===== src/rtl/fifo_16to8_width_conv_pkg.sv =====
// Shared widths and data types for the 16-to-8 width-converting FIFO.
// The word is always two bytes; the low byte leaves the FIFO first.
package fifo_pkg;
  localparam int RD_WIDTH = 8;
  localparam int RATIO    = 2;
  localparam int WR_WIDTH = RATIO * RD_WIDTH;

  typedef logic [RD_WIDTH-1:0] byte_t;
  typedef logic [WR_WIDTH-1:0] word_t;
endpackage


===== src/rtl/fifo_16to8_width_conv_if.sv =====
// Bus bundle between a 16-bit word producer and the 8-bit byte consumer.
// wr_i pushes wr_data_i only while full_o=0; rd_i pops rd_data_o only while empty_o=0;
// strobes against the opposite flag are ignored, and both flags are sampled before the edge.
interface fifo_16to8_width_conv_if #(
  parameter int ADDR_WIDTH = 4
);
  import fifo_pkg::*;

  logic                  wr_i;
  word_t                 wr_data_i;
  logic                  rd_i;
  byte_t                 rd_data_o;
  logic                  full_o;
  logic                  empty_o;
  logic [ADDR_WIDTH+1:0] rd_count_o;

  modport master (
    output wr_i, wr_data_i, rd_i,
    input  rd_data_o, full_o, empty_o, rd_count_o
  );

  modport slave (
    input  wr_i, wr_data_i, rd_i,
    output rd_data_o, full_o, empty_o, rd_count_o
  );
endinterface


===== src/rtl/fifo_16to8_width_conv_ctrl.sv =====
// Pointer control: word write pointer, byte read pointer, accept logic and flags.
// The read pointer counts bytes, so a slot only frees after its high byte is read.
module fifo_ctrl_wc #(
  parameter int ADDR_WIDTH = 4
) (
  input  logic                  clk,
  input  logic                  rst,
  input  logic                  wr,
  input  logic                  rd,
  output logic                  wr_en,
  output logic [ADDR_WIDTH-1:0] w_addr,
  output logic [ADDR_WIDTH-1:0] r_addr,
  output logic                  r_sel,
  output logic                  full,
  output logic                  empty,
  output logic [ADDR_WIDTH+1:0] rd_count
);
  logic [ADDR_WIDTH:0]   w_ptr;
  logic [ADDR_WIDTH+1:0] r_ptr;
  logic [ADDR_WIDTH:0]   r_word;
  logic                  rd_en;

  assign r_word = r_ptr[ADDR_WIDTH+1:1];

  // The extra MSB on both word pointers separates a full ring from an empty one.
  assign empty = (w_ptr == r_word);
  assign full  = (w_ptr[ADDR_WIDTH] != r_word[ADDR_WIDTH]) &&
                 (w_ptr[ADDR_WIDTH-1:0] == r_word[ADDR_WIDTH-1:0]);

  assign wr_en = wr && !full;
  assign rd_en = rd && !empty;

  assign rd_count = {w_ptr, 1'b0} - r_ptr;
  assign w_addr   = w_ptr[ADDR_WIDTH-1:0];
  assign r_addr   = r_word[ADDR_WIDTH-1:0];
  assign r_sel    = r_ptr[0];

  always_ff @(posedge clk) begin
    if (rst) begin
      w_ptr <= '0;
      r_ptr <= '0;
    end else begin
      if (wr_en) w_ptr <= w_ptr + 1'b1;
      if (rd_en) r_ptr <= r_ptr + 1'b1;
    end
  end
endmodule


===== src/rtl/fifo_16to8_width_conv.sv =====
// 16-bit in / 8-bit out synchronous FIFO, first-word-fall-through on the read side.
// Holds the word storage and the byte mux; pointers and flags live in fifo_ctrl_wc.
module fifo_16to8_width_conv
  import fifo_pkg::*;
#(
  parameter int ADDR_WIDTH = 4
) (
  input  logic                    clk_i,
  input  logic                    rst_i,
  fifo_16to8_width_conv_if.slave  bus
);
  localparam int DEPTH = 2 ** ADDR_WIDTH;

  word_t                 mem [DEPTH];
  word_t                 head;
  logic                  wr_en;
  logic [ADDR_WIDTH-1:0] w_addr;
  logic [ADDR_WIDTH-1:0] r_addr;
  logic                  r_sel;
  logic                  full;
  logic                  empty;
  logic [ADDR_WIDTH+1:0] rd_count;

  fifo_ctrl_wc #(
    .ADDR_WIDTH(ADDR_WIDTH)
  ) u_ctrl (
    .clk      (clk_i),
    .rst      (rst_i),
    .wr       (bus.wr_i),
    .rd       (bus.rd_i),
    .wr_en    (wr_en),
    .w_addr   (w_addr),
    .r_addr   (r_addr),
    .r_sel    (r_sel),
    .full     (full),
    .empty    (empty),
    .rd_count (rd_count)
  );

  // Storage is deliberately not reset; the pointers alone define what is valid.
  always_ff @(posedge clk_i) begin
    if (wr_en) mem[w_addr] <= bus.wr_data_i;
  end

  assign head          = mem[r_addr];
  assign bus.rd_data_o = r_sel ? head[WR_WIDTH-1:RD_WIDTH] : head[RD_WIDTH-1:0];
  assign bus.full_o     = full;
  assign bus.empty_o    = empty;
  assign bus.rd_count_o = rd_count;
endmodule


===== src/flat_wrapper.sv =====
// flat-port wrapper written by rule: the top's interface ports become plain ports
module fifo_16to8_width_conv_flat import fifo_pkg::*;
#(
  parameter int ADDR_WIDTH = 4
)
  (clk_i, rst_i, bus_wr_i, bus_wr_data_i, bus_rd_i, bus_rd_data_o, bus_full_o, bus_empty_o, bus_rd_count_o);
  fifo_16to8_width_conv_if #(.ADDR_WIDTH(ADDR_WIDTH)) bus_i ();
  input  logic clk_i;
  input  logic rst_i;
  input wire logic [$bits(bus_i.wr_i)-1:0] bus_wr_i;
  input wire logic [$bits(bus_i.wr_data_i)-1:0] bus_wr_data_i;
  input wire logic [$bits(bus_i.rd_i)-1:0] bus_rd_i;
  output wire logic [$bits(bus_i.rd_data_o)-1:0] bus_rd_data_o;
  output wire logic [$bits(bus_i.full_o)-1:0] bus_full_o;
  output wire logic [$bits(bus_i.empty_o)-1:0] bus_empty_o;
  output wire logic [$bits(bus_i.rd_count_o)-1:0] bus_rd_count_o;
  assign bus_i.wr_i = bus_wr_i;
  assign bus_i.wr_data_i = bus_wr_data_i;
  assign bus_i.rd_i = bus_rd_i;
  assign bus_rd_data_o = bus_i.rd_data_o;
  assign bus_full_o = bus_i.full_o;
  assign bus_empty_o = bus_i.empty_o;
  assign bus_rd_count_o = bus_i.rd_count_o;
  fifo_16to8_width_conv #(.ADDR_WIDTH(ADDR_WIDTH)) u_core (.clk_i(clk_i), .rst_i(rst_i), .bus(bus_i));
endmodule

===== config.mk =====
export PLATFORM = ihp-sg13g2
export DESIGN_NAME = fifo_16to8_width_conv_flat
export DESIGN_NICKNAME = d
export VERILOG_FILES = /design/src/rtl/fifo_16to8_width_conv_pkg.sv /design/src/rtl/fifo_16to8_width_conv_if.sv /design/src/rtl/fifo_16to8_width_conv_ctrl.sv /design/src/rtl/fifo_16to8_width_conv.sv /design/src/flat_wrapper.sv
export SDC_FILE = /design/constraint.sdc
export NUM_CORES = 1
export LEC_CHECK = 0
export ABC_AREA = 1
export BUFFER_PORTS_ARGS = -buffer_cell sg13g2_buf_2
export CORE_UTILIZATION = 35
export CTS_CLUSTER_DIAMETER = 60
export DETAILED_ROUTE_END_ITERATION = 7
export PLACE_DENSITY = 0.58
export SYNTH_ARGS = -nofsm -noshare
export SYNTH_HDL_FRONTEND = slang
export SYNTH_HIERARCHICAL = 1
export SYNTH_SLANG_ARGS = --single-unit
export TNS_END_PERCENT = 1

===== constraint.sdc =====
create_clock -name clk_i -period 3.55 [get_ports clk_i]
set_input_delay 0 -clock clk_i [delete_from_list [all_inputs] [get_ports clk_i]]
set_output_delay 0 -clock clk_i [all_outputs]
set_load 0.05 [all_outputs]

Yosys cells after proc, flatten, opt, wreduce, memory -nomap -nowiden --
Memories as Yosys holds them, arrays and structs flattened. A register that Yosys moved wholly into a read port is not among the register bits. Index checks and enable logic that the tools add are counted.
Cells by class: add/sub/neg operators 3, equal/unequal tests 3, mux-type cells 5, reductions and logical operators 5
Operator list (number):
- 2-to-1 mux 4 bit | 2
- 2-to-1 mux 8 bit | 1
- adder 6 x 1 -> 6 bit, second input constant | 1
- subtractor 6 bit | 1
- adder 5 x 1 -> 5 bit, second input constant | 1
- == test 5 bit | 1
- == test 4 bit | 1
- logical AND 1 bit | 3
- zero test 1 bit | 2
- 2-to-1 mux 1 bit | 2
- != test 1 bit | 1
Storage, ports and cells: register bits 11, bits in writable memories 256, word-level logic and storage cells 19, memories kept 1
Memories:
- u_core.mem | depth 16, width 16, read ports 1, clocked after Yosys merged registers in 1, write ports 1, line fifo_16to8_width_conv.sv:14 | word_t mem [DEPTH];

Depth between registers and ports, before layout --
Gate-level depths: netlist of run 1.
word-level depth 6, depth in mapped cells 13

Hierarchy --
The synthesis of run 1 kept the hierarchy.
By module, submodules not included:
- fifo_16to8_width_conv | times used 1, cells each 1556, area an instance 23924.7 um2, seq. area each 12541.1 um2
- fifo_ctrl_wc | times used 1, cells each 117, area an instance 1547.7 um2, seq. area each 538.9 um2

Least setup slack after synthesis of run 1 --
OpenSTA, ideal clock, no wires.
path kind flip-flop to flip-flop, start point register u_core.u_ctrl.w_ptr[0], end point memory u_core/mem[1][14] in the netlist's numbering, arrival 1240 ps, path slack 2183 ps, stages on the path, launching flop included 14, clock period less this slack 1367 ps, path through dfrbpq_1 xnor2_1 nand2_2 nor2_2 nand2_2 nand2_2 inv_2 nand3_1 buf_2 nand2b_1 buf_2 buf_4 nand2_1 o21ai_1
Between the ends: word-level cells in the longest chain between the ends 6
RTL lines:
- start, declared | line fifo_16to8_width_conv_ctrl.sv:18 | logic [ADDR_WIDTH:0] w_ptr;
- start signal, assigned | line fifo_16to8_width_conv_ctrl.sv:43 | if (wr_en) w_ptr <= w_ptr + 1'b1;
- == test 4 bit | line fifo_16to8_width_conv_ctrl.sv:28 | (w_ptr[ADDR_WIDTH-1:0] == r_word[ADDR_WIDTH-1:0]);
- logical AND 1 bit | line fifo_16to8_width_conv_ctrl.sv:27 | assign full = (w_ptr[ADDR_WIDTH] != r_word[ADDR_WIDTH]) &&
- zero test 1 bit | line fifo_16to8_width_conv_ctrl.sv:30 | assign wr_en = wr && !full;
- logical AND 1 bit | line fifo_16to8_width_conv_ctrl.sv:30
- net u_core.wr_en | line fifo_16to8_width_conv.sv:16 | logic wr_en;
- 2-to-1 mux 1 bit | line fifo_16to8_width_conv.sv:42 | if (wr_en) mem[w_addr] <= bus.wr_data_i;
- 2-to-1 mux 1 bit (not written as such) | line fifo_16to8_width_conv.sv:42
- end, declared | line fifo_16to8_width_conv.sv:14
The timed path passes the listed nets, and every way through them passes these cells.

==> summary.md, run 1 <==
| Metric | Value |
|---|---|
| First-pass GRT wire length | 79,300 um |
| CTS max path bufs | 3 |
| Final min period | 2.41 ns |
| Setup tns final | 0 ns |
| Tapcells | 0 |
| CTS tree | done |
| Largest net degree at the start of global routing | 9 |
| Slew @ Worst Pin | 0.317 ns |
| Normalized max-slew margin | 0.873 |
| Final instance area | 29,600 sq um |
| Vias | 11,400 |
| Status | completed |
| Pwr per Cell Area | 267 nW/um^2 |
| Hold_buf cts | 17 |
| Max-Cap Viols | 0 |
| Syn Area/Cell | 15.2 sq um |
| Area growth, synth to finish | 16.2% |
| Worst Path Arrival | 2.41 ns |
| Initial DRC count | 449 |
| Post-Layout Cell Count | 2,102 |
| Vias per cell | 5.42 |
| Die height | 305 um |
| Post-cts gate resize count | 0 |
| Most frequent cells in the layout | nand2_1 (535), dfrbpq_1 (267), tiehi (267), o21ai_1 (227), buf_1 (175) |
| CTS H-tree depth | 3 |
| Rows | 70 |
| Max Clk Rate | 0.414 GHz |
| Cell count after placement | 2,018 |
| Worst vdd ir | 10.6 mV |
| Final hold viol count | 0 |
| Metal4 wire length | 489 um |
| Setup Skew | 0.00660 ns |
| Register area | 13,100 sq um |
| R2R setup slack | 1.46 ns |
| Hold Slack | 0.0110 ns |
| Post-Syn Area | 25,500 sq um |
| Yosys cell types | 29 |
| DRC viols | 0 |
| Yosys reg bits | 267 |
| Max-fanout violation count | 0 |
| Post-Synthesis Cells | 1,673 |
| Core Util, Final | 0.415 |
| Share of cells above drive strength 1 | 0.0714 |
| I/O Buffers | 35 |
| Core area | 71,300 sq um |
| GP Congestion | 0.448 |
| Die Wd | 305 um |
| Crit path max fanout | 8 |
| Top Ports | 36 |
| # diodes | 0 |
| RSZ-0062 raised after global routing | false |
| CP required | 3.55 ns |
| CP endpoint kind | primary output |
| Area after DPL | 27,100 sq um |
| TritonCTS Buffers | 47 |
| Final HPWL DP | 38,800 um |
| Metal3 WL | 24,600 um |
| Total global routing overflow | 0 |
| Fillers | 4,495 |
| DRT antenna net count | 0 |
| Metal2 wire length | 25,800 um |
| Startpoint types | flip-flop |
| Clock-pin slew on the worst setup and hold paths | 0.03 ns |
| Setup Fix Bufs, Post-CTS | 0 |
| Path type of the worst setup path | reg -> out |
| Setup violations, final | 0 |
| Multi-input logic area | 9980 sq um |
| Synthesis Warnings | 5 |
| Final #Nets | 2,104 |
| DR pass1 iterations | 4 |
| Worst skew pair latency | 0.31 ns |
| Initial Util | 0.357 |
| Wire per inst | 24.2 um |
| Register area share after synthesis | 0.513 |
| Static leakage | 2730 nW |
| GRT Overall Usage | 0.0717 |
| Vias in the first global route | 11,800 |
| Clk sinks | 267 |
| Slew Viols, Final | 0 |
| Hold crit path type | in -> reg |
| Root buf cell | buf_8 |
| Initial antenna violation count | 0 |
| Die outline area | 92,900 sq um |
| Commonest non-fill, non-tap cell in the layout | nand2_1 |
| Fin crit share | 0.680 |
| Final WL | 50,900 um |
cells by family (layout without fill, tap and decap cells):
group           after synthesis  after routing  share of synthesized area
other cells                   2            267                   0.000570
simple gates                869            869                      0.273
compound gates              302            302                      0.109
flops                       267            267                      0.513
buf+inv                     215            379                     0.0940
xor+xnor                     18             18                     0.0103
metal layers:
layer   vias up  share of wire  track usage
Metal1     6141              -            -
Metal2     5160           0.51        0.161
Metal3       97           0.48        0.128
Metal4        0         0.0096            0
Metal5        -              0            0
registers in the layout, summed over array words and instances, names as in the netlist:
| signal | count |
|---|---|
| u_core/mem | 256 |
| u_core/u_ctrl/r_ptr | 6 |
| u_core/u_ctrl/w_ptr | 5 |
layout make-up:
type	instances	area share
clock buffers	52	0.0709
clock inverters	15	0.00356
inverters	84	0.0174
multi-input cells	1189	0.337
flip-flops and latches	267	0.442
tie cells	267	0.0655
repair buffers	228	0.0633
final timing paths:
path / to / startpoint / depth (start not counted)
worst max-delay path: bus_rd_data_o[5] / u_core/u_ctrl/r_ptr[3]$_SDFFE_PP0P_ / 14
worst min-delay path: u_core/mem[12][5]$_DFFE_PP_ / bus_wr_data_i[5] / 3
worst max register to register: u_core/mem[9][8]$_DFFE_PP_ / u_core/u_ctrl/r_ptr[3]$_SDFFE_PP0P_ / 12
worst min register to register: u_core/mem[15][12]$_DFFE_PP_ / u_core/mem[15][12]$_DFFE_PP_ / 2
per-stage QoR:
stage / power [mW] / worst slack [ns]
floorplan: 4.89 / 2.18
global placement: 5.05 / 1.50
CTS: 7.94 / 1.08
detailed placement: 5.05 / 1.44
global route: 8.16 / 0.873
finish: 7.91 / 1.14
Yosys cell counts (all sizes together):
master,number,share of area
a21oi,75,0.028
and3,1,0.00050
buf,131,0.074
dfrbpq,267,0.51
inv,84,0.020
nand2,567,0.17
nand2b,62,0.022
nand3,143,0.051
nand3b,16,0.0080
nor2,68,0.020
nor2b,9,0.0032
nor3,3,0.0016
o21ai,227,0.081
tiehi,2,0.00057
xnor2,13,0.0074
xor2,5,0.0028
where the power goes:
| group | total (mW) | switching (mW) | internal (mW) |
|---|---|---|---|
| combinational | 0.582 | 0.369 | 0.212 |
| sequential | 4.45 | 0.0790 | 4.38 |
| clock | 2.88 | 0.976 | 1.90 |
worst max-delay path: stages (launching register included):
cell and delay (ns):
dfrbpq_1 0.34, buf_1 0.26, buf_1 0.23, buf_1 0.21, buf_1 0.18, buf_1 0.17
nand2_1 0.08, nand3_1 0.06, nand2_1 0.08, nand2_1 0.05, nand3_1 0.09, nand2_1 0.06
nand2_1 0.06, nand2_1 0.08, buf_2 0.16
Power figures use the tool's default switching activity.
==> run 2: changes to the inputs <==
==> constraint.sdc (replaced) <==
create_clock -name clk_i -period 2.3 [get_ports clk_i]
set_input_delay 0 -clock clk_i [delete_from_list [all_inputs] [get_ports clk_i]]
set_output_delay 0 -clock clk_i [all_outputs]
set_load 0.05 [all_outputs]
==> run 2 against run 1 <==
Net effect: sequential power rose by 54%; count of clock-buffer cells in the layout is 2 higher; highest routed layer unchanged; final area increased by 1.3%; die area stayed put; cell count is 1.1% higher; clock skew increased by 0.0031 ns; combinational power grew 55%; first-iteration DRC count up 24%; sequential share of layout area shrank 0.57 points; critical endpoint is now bus_rd_data_o[7]; wire length up 1.7%; clock power grew 57%.
==> summary.md, run 2 (synthesis gave the netlist of run 1 again) <==
| Metric | Value |
|---|---|
| Slew Viols, Final | 0 (unchanged) |
| CP max stage cell | dfrbpq_1 |
| CP endpoint kind | primary output |
| Top flop regs | u_core/mem (256), u_core/u_ctrl/r_ptr (6), u_core/u_ctrl/w_ptr (5) |
| Core area | 71,300 sq um (unchanged) |
| Most used cell, CP | nand2_1 |
| Switching share of power | 0.179 (-0.00142) |
| Final WL | 51,800 um (+1.7%) |
| CP delay by family, top | buffers and inverters |
| Vias in the first global route | 11,600 (-1.8%) |
| Final HPWL DP | 39,100 um (+0.69%) |
| Total global routing overflow | 0 (unchanged) |
| Vias | 11,400 (+0.45%) |
| Core Util, Final | 0.421 (+0.00545) |
| Die height | 305 um (unchanged) |
| CTS H-tree depth | 3 (unchanged) |
| Setup tns final | 0 ns (unchanged) |
| Wire per inst | 24.4 um (+0.58%) |
| DRT antenna net count | 0 (unchanged) |
| Comb power frac | 0.073 (about the same) |
| Slew @ Worst Pin | 0.288 ns (-0.0293 ns) |
| Hold crit path type | in -> reg |
| Status | completed |
| Area after DPL | 27,400 sq um (+1.1%) |
| Clk sinks | 267 (unchanged) |
| GP Congestion | 0.456 (+1.6%) |
| Final hold viol count | 0 (unchanged) |
| Worst Path Arrival | 2.11 ns (-0.30 ns) |
| Initial antenna violation count | 0 (unchanged) |
| CTS max path bufs | 3 (unchanged) |
| Startpoint types | flip-flop |
| Final min period | 2.11 ns |
| Max-Cap Viols | 0 (unchanged) |
| Hold Slack | 0.0780 ns (+0.0669 ns) |
| Max Clk Rate | 0.474 GHz |
| Most frequent cells in the layout | nand2_1 (535), dfrbpq_1 (267), tiehi (267), o21ai_1 (227), buf_1 (169) |
| Sequential share of power | 0.559 (-0.004) |
| Clock-pin slew on the worst setup and hold paths | 0.03 ns (about the same) |
| Worst path cell trace | buf_1 > buf_1 > buf_1 > nor2b_1 > nand2_1 > nand3_1 > nand3_1 > nand2_1 > nand2_1 > nand2_1 > buf_2 |
| Setup violations, final | 0 (unchanged) |
| GRT Overall Usage | 0.0727 (+0.000995) |
| Normalized max-slew margin | 0.885 (+0.0117) |
| Crit path max fanout | 8 (unchanged) |
| Metal2 wire length | 26,800 um (+3.6%) |
| Fin crit share | 0.917 |
| Initial Util | 0.357 (unchanged) |
| Worst setup margin | 0.191 ns (-0.946 ns) |
| Tot Pwr | 12.3 mW (+56%) |
| Vias per cell | 5.39 (-0.64%) |
| Dpl ws | 0.473 ns (-0.964 ns) |
| Clock power frac | 0.368 (+0.004) |
| RSZ-0062 raised after global routing | false |
| DRC viols | 0 (unchanged) |
| Cell count after placement | 2,040 (+1.1%) |
| Top Ports | 36 (unchanged) |
| Metal3 WL | 24,200 um (-1.7%) |
| Fillers | 4,489 (-0.13%) |
| CTS tree | done |
| Pwr per Cell Area | 411 nW/um^2 (+54%) |
| Static leakage | 2710 nW (-0.71%) |
| Commonest non-fill, non-tap cell in the layout | nand2_1 |
| Rows | 70 (unchanged) |
| Die outline area | 92,900 sq um (unchanged) |
| Largest Register | u_core/mem |
| I/O Buffers | 35 (unchanged) |
| Final instance area | 30,000 sq um (+1.3%) |
| Max stage delay on crit path | 0.28 ns (-0.06 ns) |
| Worst vdd ir | 12.1 mV (+14%) |
| Final #Nets | 2,128 (+1.1%) |
| Tapcells | 0 (unchanged) |
| Die Wd | 305 um (unchanged) |
| Pint | 10.1 mW (+56%) |
| Post-Layout Cell Count | 2,125 (+1.1%) |
| Root buf cell | buf_8 |
| # diodes | 0 (unchanged) |
| Uppermost layer routed | Metal4 |
| Largest net degree at the start of global routing | 9 (unchanged) |
| CP required | 2.30 ns (-1.25 ns) |
| Setup Skew | 0.00967 ns (+0.00307 ns) |
| Max-fanout violation count | 0 (unchanged) |
| Worst skew pair latency | 0.32 ns (about the same) |
| Initial DRC count | 559 (+24%) |
| DR pass1 iterations | 5 (+1) |
| Crit path buffers/inverters | 4 (-2) |
| Area growth, synth to finish | 17.7% |
| First-pass GRT wire length | 79,500 um (+0.26%) |
| Path type of the worst setup path | reg -> out |
| Metal4 wire length | 810 um (+66%) |
| TritonCTS Buffers | 47 (unchanged) |
| Share of cells above drive strength 1 | 0.0824 (+0.0110) |
| Switch Pwr | 2.20 mW (+54%) |
| Max FFs per register | 256 (unchanged) |
==> run 2: cell types whose count changed in the layout (fill, tap and decap cells not counted), sizes merged <==
cell and change:
buf +24, dlygate4sd3 +2, inv -3
==> run 2: layer usage <==
layer	GRT usage	up-vias
Metal2	0.168	5101
Metal5	0	-
Metal3	0.125	132
Metal1	-	6216
Metal4	0.000824	0
==> run 2: layout make-up <==
class                           instances  area [sq um]  share of cell area
Multi-Input combinational cell       1189          9980               0.333
Tie cell                              267          1940              0.0646
Clock inverter                         12          79.8             0.00266
Timing Repair Buffer                  252          2220              0.0740
Sequential cell                       267         13100               0.436
Clock buffer                           54          2170              0.0723
Inverter                               84           513              0.0171
==> run 2: final timing paths <==
kind,from,depth (start not counted),slack (ns),endpoint
worst min-delay path,bus_wr_data_i[5],4,0.08,u_core/mem[5][5]$_DFFE_PP_
worst max register to register,u_core/u_ctrl/r_ptr[1]$_SDFFE_PP0P_,11,0.45,u_core/mem[2][10]$_DFFE_PP_
worst min register to register,u_core/mem[11][6]$_DFFE_PP_,2,0.29,u_core/mem[11][6]$_DFFE_PP_
worst max-delay path,u_core/u_ctrl/r_ptr[1]$_SDFFE_PP0P_,11,0.19,bus_rd_data_o[7]
==> run 2: repair_timing <==
item	4_1_cts	5_1_grt
endpoints found under the hold margin	38	0
setup buffers	0	0
hold buffers	19	0
resized for setup	0	3
setup endpoints to repair	0	3
==> run 2: worst register-to-register path, stage delays in order (launching register included) <==
cell and delay (ns):
dfrbpq_1 0.28, xnor2_1 0.17, nand2_2 0.06, nor2_2 0.04, nand2_2 0.07, nand2_2 0.12
inv_2 0.09, inv_4 0.04, nor3_2 0.20, nand2_2 0.30, buf_1 0.22, o21ai_1 0.12
==> run 2: power groups by stage <==
stage	logic, mW	registers (mW)	clock network (mW)
after floorplan	0.663	6.89	0
after global placement	0.870	6.92	0
after detailed placement	0.882	6.93	0
after CTS	0.907	6.88	4.57
after global routing	1.03	6.90	4.76
final	0.904	6.87	4.53
==> run 3: changes to the inputs <==
--- a/config.mk
+++ b/config.mk
@@ -7,6 +7,8 @@
 export LEC_CHECK = 0
 export ABC_AREA = 1
 export BUFFER_PORTS_ARGS = -buffer_cell sg13g2_buf_2
+export CORE_ASPECT_RATIO = 1.25
+export CORE_MARGIN = 20
 export CORE_UTILIZATION = 35
 export CTS_CLUSTER_DIAMETER = 60
 export DETAILED_ROUTE_END_ITERATION = 7
==> run 3 against run 2 <==
Net effect: fmax rose by 0.95%; core utilization fell by 0.44 points; first-iteration DRC count fell by 11%; non-clock buffer count rose by 3; global-route usage barely moved; worst hold slack improved by 0.16 ns; via count rose by 3.6%; largest cell class unchanged.
==> summary.md, run 3 (synthesis gave the netlist of run 1 again) <==
| Metric | Value |
|---|---|
| Status | completed |
| CTS H-tree depth | 3 (unchanged) |
| Most used cell, CP | nand2_1 |
| DRC viols | 0 (unchanged) |
| Initial Util | 0.354 (-0.00350) |
| GR Util Metal4 | 0 (-0.000824) |
| GP Congestion | 0.470 (+3.2%) |
| Metal2 GRT Util | 0.191 (+0.0222) |
| Clock-pin slew on the worst setup and hold paths | 0.02 ns (about the same) |
| Worst Path Arrival | 2.09 ns (-0.02 ns) |
| Slew Viols, Final | 0 (unchanged) |
| Top flop regs | u_core/mem (256), u_core/u_ctrl/r_ptr (6), u_core/u_ctrl/w_ptr (5) |
| Fin crit share | 0.908 (-0.00865) |
| Total global routing overflow | 0 (unchanged) |
| Vias in the first global route | 12,100 (+4.5%) |
| Die height | 342 um (+12%) |
| Rows | 79 (+13%) |
| Static leakage | 2750 nW (+1.4%) |
| Final #Nets | 2,128 (unchanged) |
| Setup tns final | 0 ns (unchanged) |
| Final WL | 53,000 um (+2.4%) |
| GR Layer Usage Metal3 | 0.110 (-0.0154) |
| Largest Register | u_core/mem |
| Path type of the worst setup path | reg -> out |
| First-pass GRT wire length | 82,300 um (+3.5%) |
| Comb power frac | 0.072 (about the same) |
| Worst vdd ir | 12.0 mV (-1.3%) |
| Normalized max-slew margin | 0.866 (-0.0191) |
| Hold path depth | 3 (-1) |
| Die outline area | 96,100 sq um (+3.5%) |
| Sequential share of power | 0.553 (-0.006) |
| Reg2reg end | u_core/mem[10][2]$_DFFE_PP_ |
| Most frequent cells in the layout | nand2_1 (535), dfrbpq_1 (267), tiehi (267), o21ai_1 (227), buf_1 (183) |
| Top Ports | 36 (unchanged) |
| Setup Fix Bufs, Post-CTS | 0 (unchanged) |
| Vias | 11,900 (+3.6%) |
| CTS tree | done |
| Hold Slack | 0.241 ns (+0.163 ns) |
| Startpoint types | flip-flop |
| Clock power frac | 0.376 (+0.008) |
| Fillers | 4,571 (+1.8%) |
| CP max stage cell | buf_1 |
| DRT antenna net count | 0 (unchanged) |
| Max stage delay on crit path | 0.22 ns (-0.06 ns) |
| Setup violations, final | 0 (unchanged) |
| Worst reg-to-reg path cell count | 11 (unchanged) |
| Crit path max fanout | 8 (unchanged) |
| Hold crit path type | in -> reg |
| Hold EP | u_core/u_ctrl/w_ptr[1]$_SDFFE_PP0P_ |
| CP endpoint kind | primary output |
| Commonest non-fill, non-tap cell in the layout | nand2_1 |
| Worst path cell trace | buf_1 > buf_1 > inv_16 > buf_1 > buf_1 > buf_1 > nand2_1 > nand2_1 > nand2_1 > nand3_1 > nand3_1 > nand2_1 > nand2_1 > nand2_1 > buf_2 |
| Pwr per Cell Area | 416 nW/um^2 (+1.2%) |
| Clk sinks | 267 (unchanged) |
| CP required | 2.30 ns (about the same) |
| GRT Overall Usage | 0.0729 (+0.000181) |
| I/O Buffers | 35 (unchanged) |
| Hold Crit Start | rst_i |
| TritonCTS Buffers | 44 (-6.4%) |
| GRT busiest layer | Metal2 |
| Switching share of power | 0.176 (-0.00241) |
| Switch Pwr | 2.19 mW (-0.19%) |
| Final HPWL DP | 39,700 um (+1.6%) |
| Wire per inst | 25.0 um (+2.8%) |
| CTS max path bufs | 3 (unchanged) |
| Worst skew pair latency | 0.27 ns (-0.05 ns) |
| Core area | 72,000 sq um (+0.99%) |
| Root buf cell | buf_16 |
| R2R setup slack | 0.37 ns (-0.08 ns) |
| Max-Cap Viols | 0 (unchanged) |
| Tapcells | 0 (unchanged) |
| RSZ-0062 raised after global routing | false |
| Slew @ Worst Pin | 0.336 ns (+0.0479 ns) |
| Share of cells above drive strength 1 | 0.0746 (-0.00775) |
| Initial antenna violation count | 0 (unchanged) |
| Worst R2R Start | u_core/u_ctrl/r_ptr[1]$_SDFFE_PP0P_ |
| # diodes | 0 (unchanged) |
| Final hold viol count | 0 (unchanged) |
| Max Clk Rate | 0.479 GHz (+0.95%) |
| Area growth, synth to finish | 17.6% (about the same) |
| Initial DRC count | 498 (-11%) |
| DR pass1 iterations | 5 (unchanged) |
| Largest net degree at the start of global routing | 9 (unchanged) |
| Max-fanout violation count | 0 (unchanged) |
| Setup Skew | 0.00882 ns (-0.000850 ns) |
| Die Wd | 281 um (-7.7%) |
| Final min period | 2.09 ns (-0.0199 ns) |
| Max FFs per register | 256 (unchanged) |
| Vias per cell | 5.60 (+3.9%) |
| Pint | 10.3 mW (+1.5%) |
## run 3: cell count changes in the layout (fill, tap and decap cells not counted), sizes merged
cell	before	now
inv	96	89
dlygate4sd3	19	20
buf	287	286
## run 3: metal layers
layer   wire length (um)  part of all wire
Metal4              1330             0.025
Metal2             29400              0.55
Metal3             22300              0.42
Metal5                37           0.00070
## run 3: area by class of cell
cell class	instances	area (sq um)	share of cell area
tie cells	267	1940	0.0647
flip-flops and latches	267	13100	0.437
repair buffers	255	2150	0.0716
inverters	84	513	0.0171
multi-input cells	1189	9980	0.333
clock inverters	5	30.8	0.00103
clock buffers	51	2270	0.0758
## run 3: how the worst max path moves through the flow
stage                                                   start                          end  slack [ns]
after floorplan           u_core/u_ctrl/w_ptr[0]$_SDFFE_PP0P_  u_core/mem[1][14]$_DFFE_PP_        0.93
after global placement    u_core/u_ctrl/r_ptr[1]$_SDFFE_PP0P_   u_core/mem[5][2]$_DFFE_PP_        0.42
after detailed placement  u_core/u_ctrl/r_ptr[1]$_SDFFE_PP0P_  u_core/mem[10][5]$_DFFE_PP_        0.37
after CTS                 u_core/u_ctrl/r_ptr[3]$_SDFFE_PP0P_             bus_rd_data_o[0]        0.12
after global routing      u_core/u_ctrl/r_ptr[3]$_SDFFE_PP0P_             bus_rd_data_o[0]       0.004
final                     u_core/u_ctrl/r_ptr[3]$_SDFFE_PP0P_             bus_rd_data_o[0]        0.21
## run 3: metrics by stage
| step | utilization | power [mW] | instance area, sq um | setup slack (ns) | instances |
|---|---|---|---|---|---|
| floorplan | - | 7.55 | 27400 | 0.933 | 1938 |
| CTS | 0.416 | 12.5 | 30000 | 0.117 | 2118 |
| detailed placement | 0.380 | 7.80 | 27300 | 0.371 | 2042 |
| global placement | 0.380 | 7.78 | 27300 | 0.424 | 2042 |
| finish | 0.416 | 12.5 | 30000 | 0.211 | 2118 |
| global route | 0.416 | 12.8 | 30000 | 0.00436 | 2118 |
## run 3: worst max-delay path: cells and delay by family (launching register included)
family	cells	cell delay (ns)
buffers and inverters	7	1.10
AND/OR/NAND/NOR	8	0.54
flip-flops	1	0.19
## run 3: repair_timing
action                                  4_1_cts  5_1_grt
endpoints found under the hold margin        48        0
gates resized for setup                       0        3
hold buffers                                 20        0
endpoints found under the setup margin        0        6
## run 3: power by group through the flow
stage | combinational [mW] | clock, mW | sequential, mW
6_report | 0.893 | 4.68 | 6.88
3_5_place_dp | 0.867 | 0 | 6.93
2_1_floorplan | 0.663 | 0 | 6.89
4_1_cts | 0.895 | 4.73 | 6.88
5_1_grt | 1.02 | 4.90 | 6.90
3_3_place_gp | 0.852 | 0 | 6.93
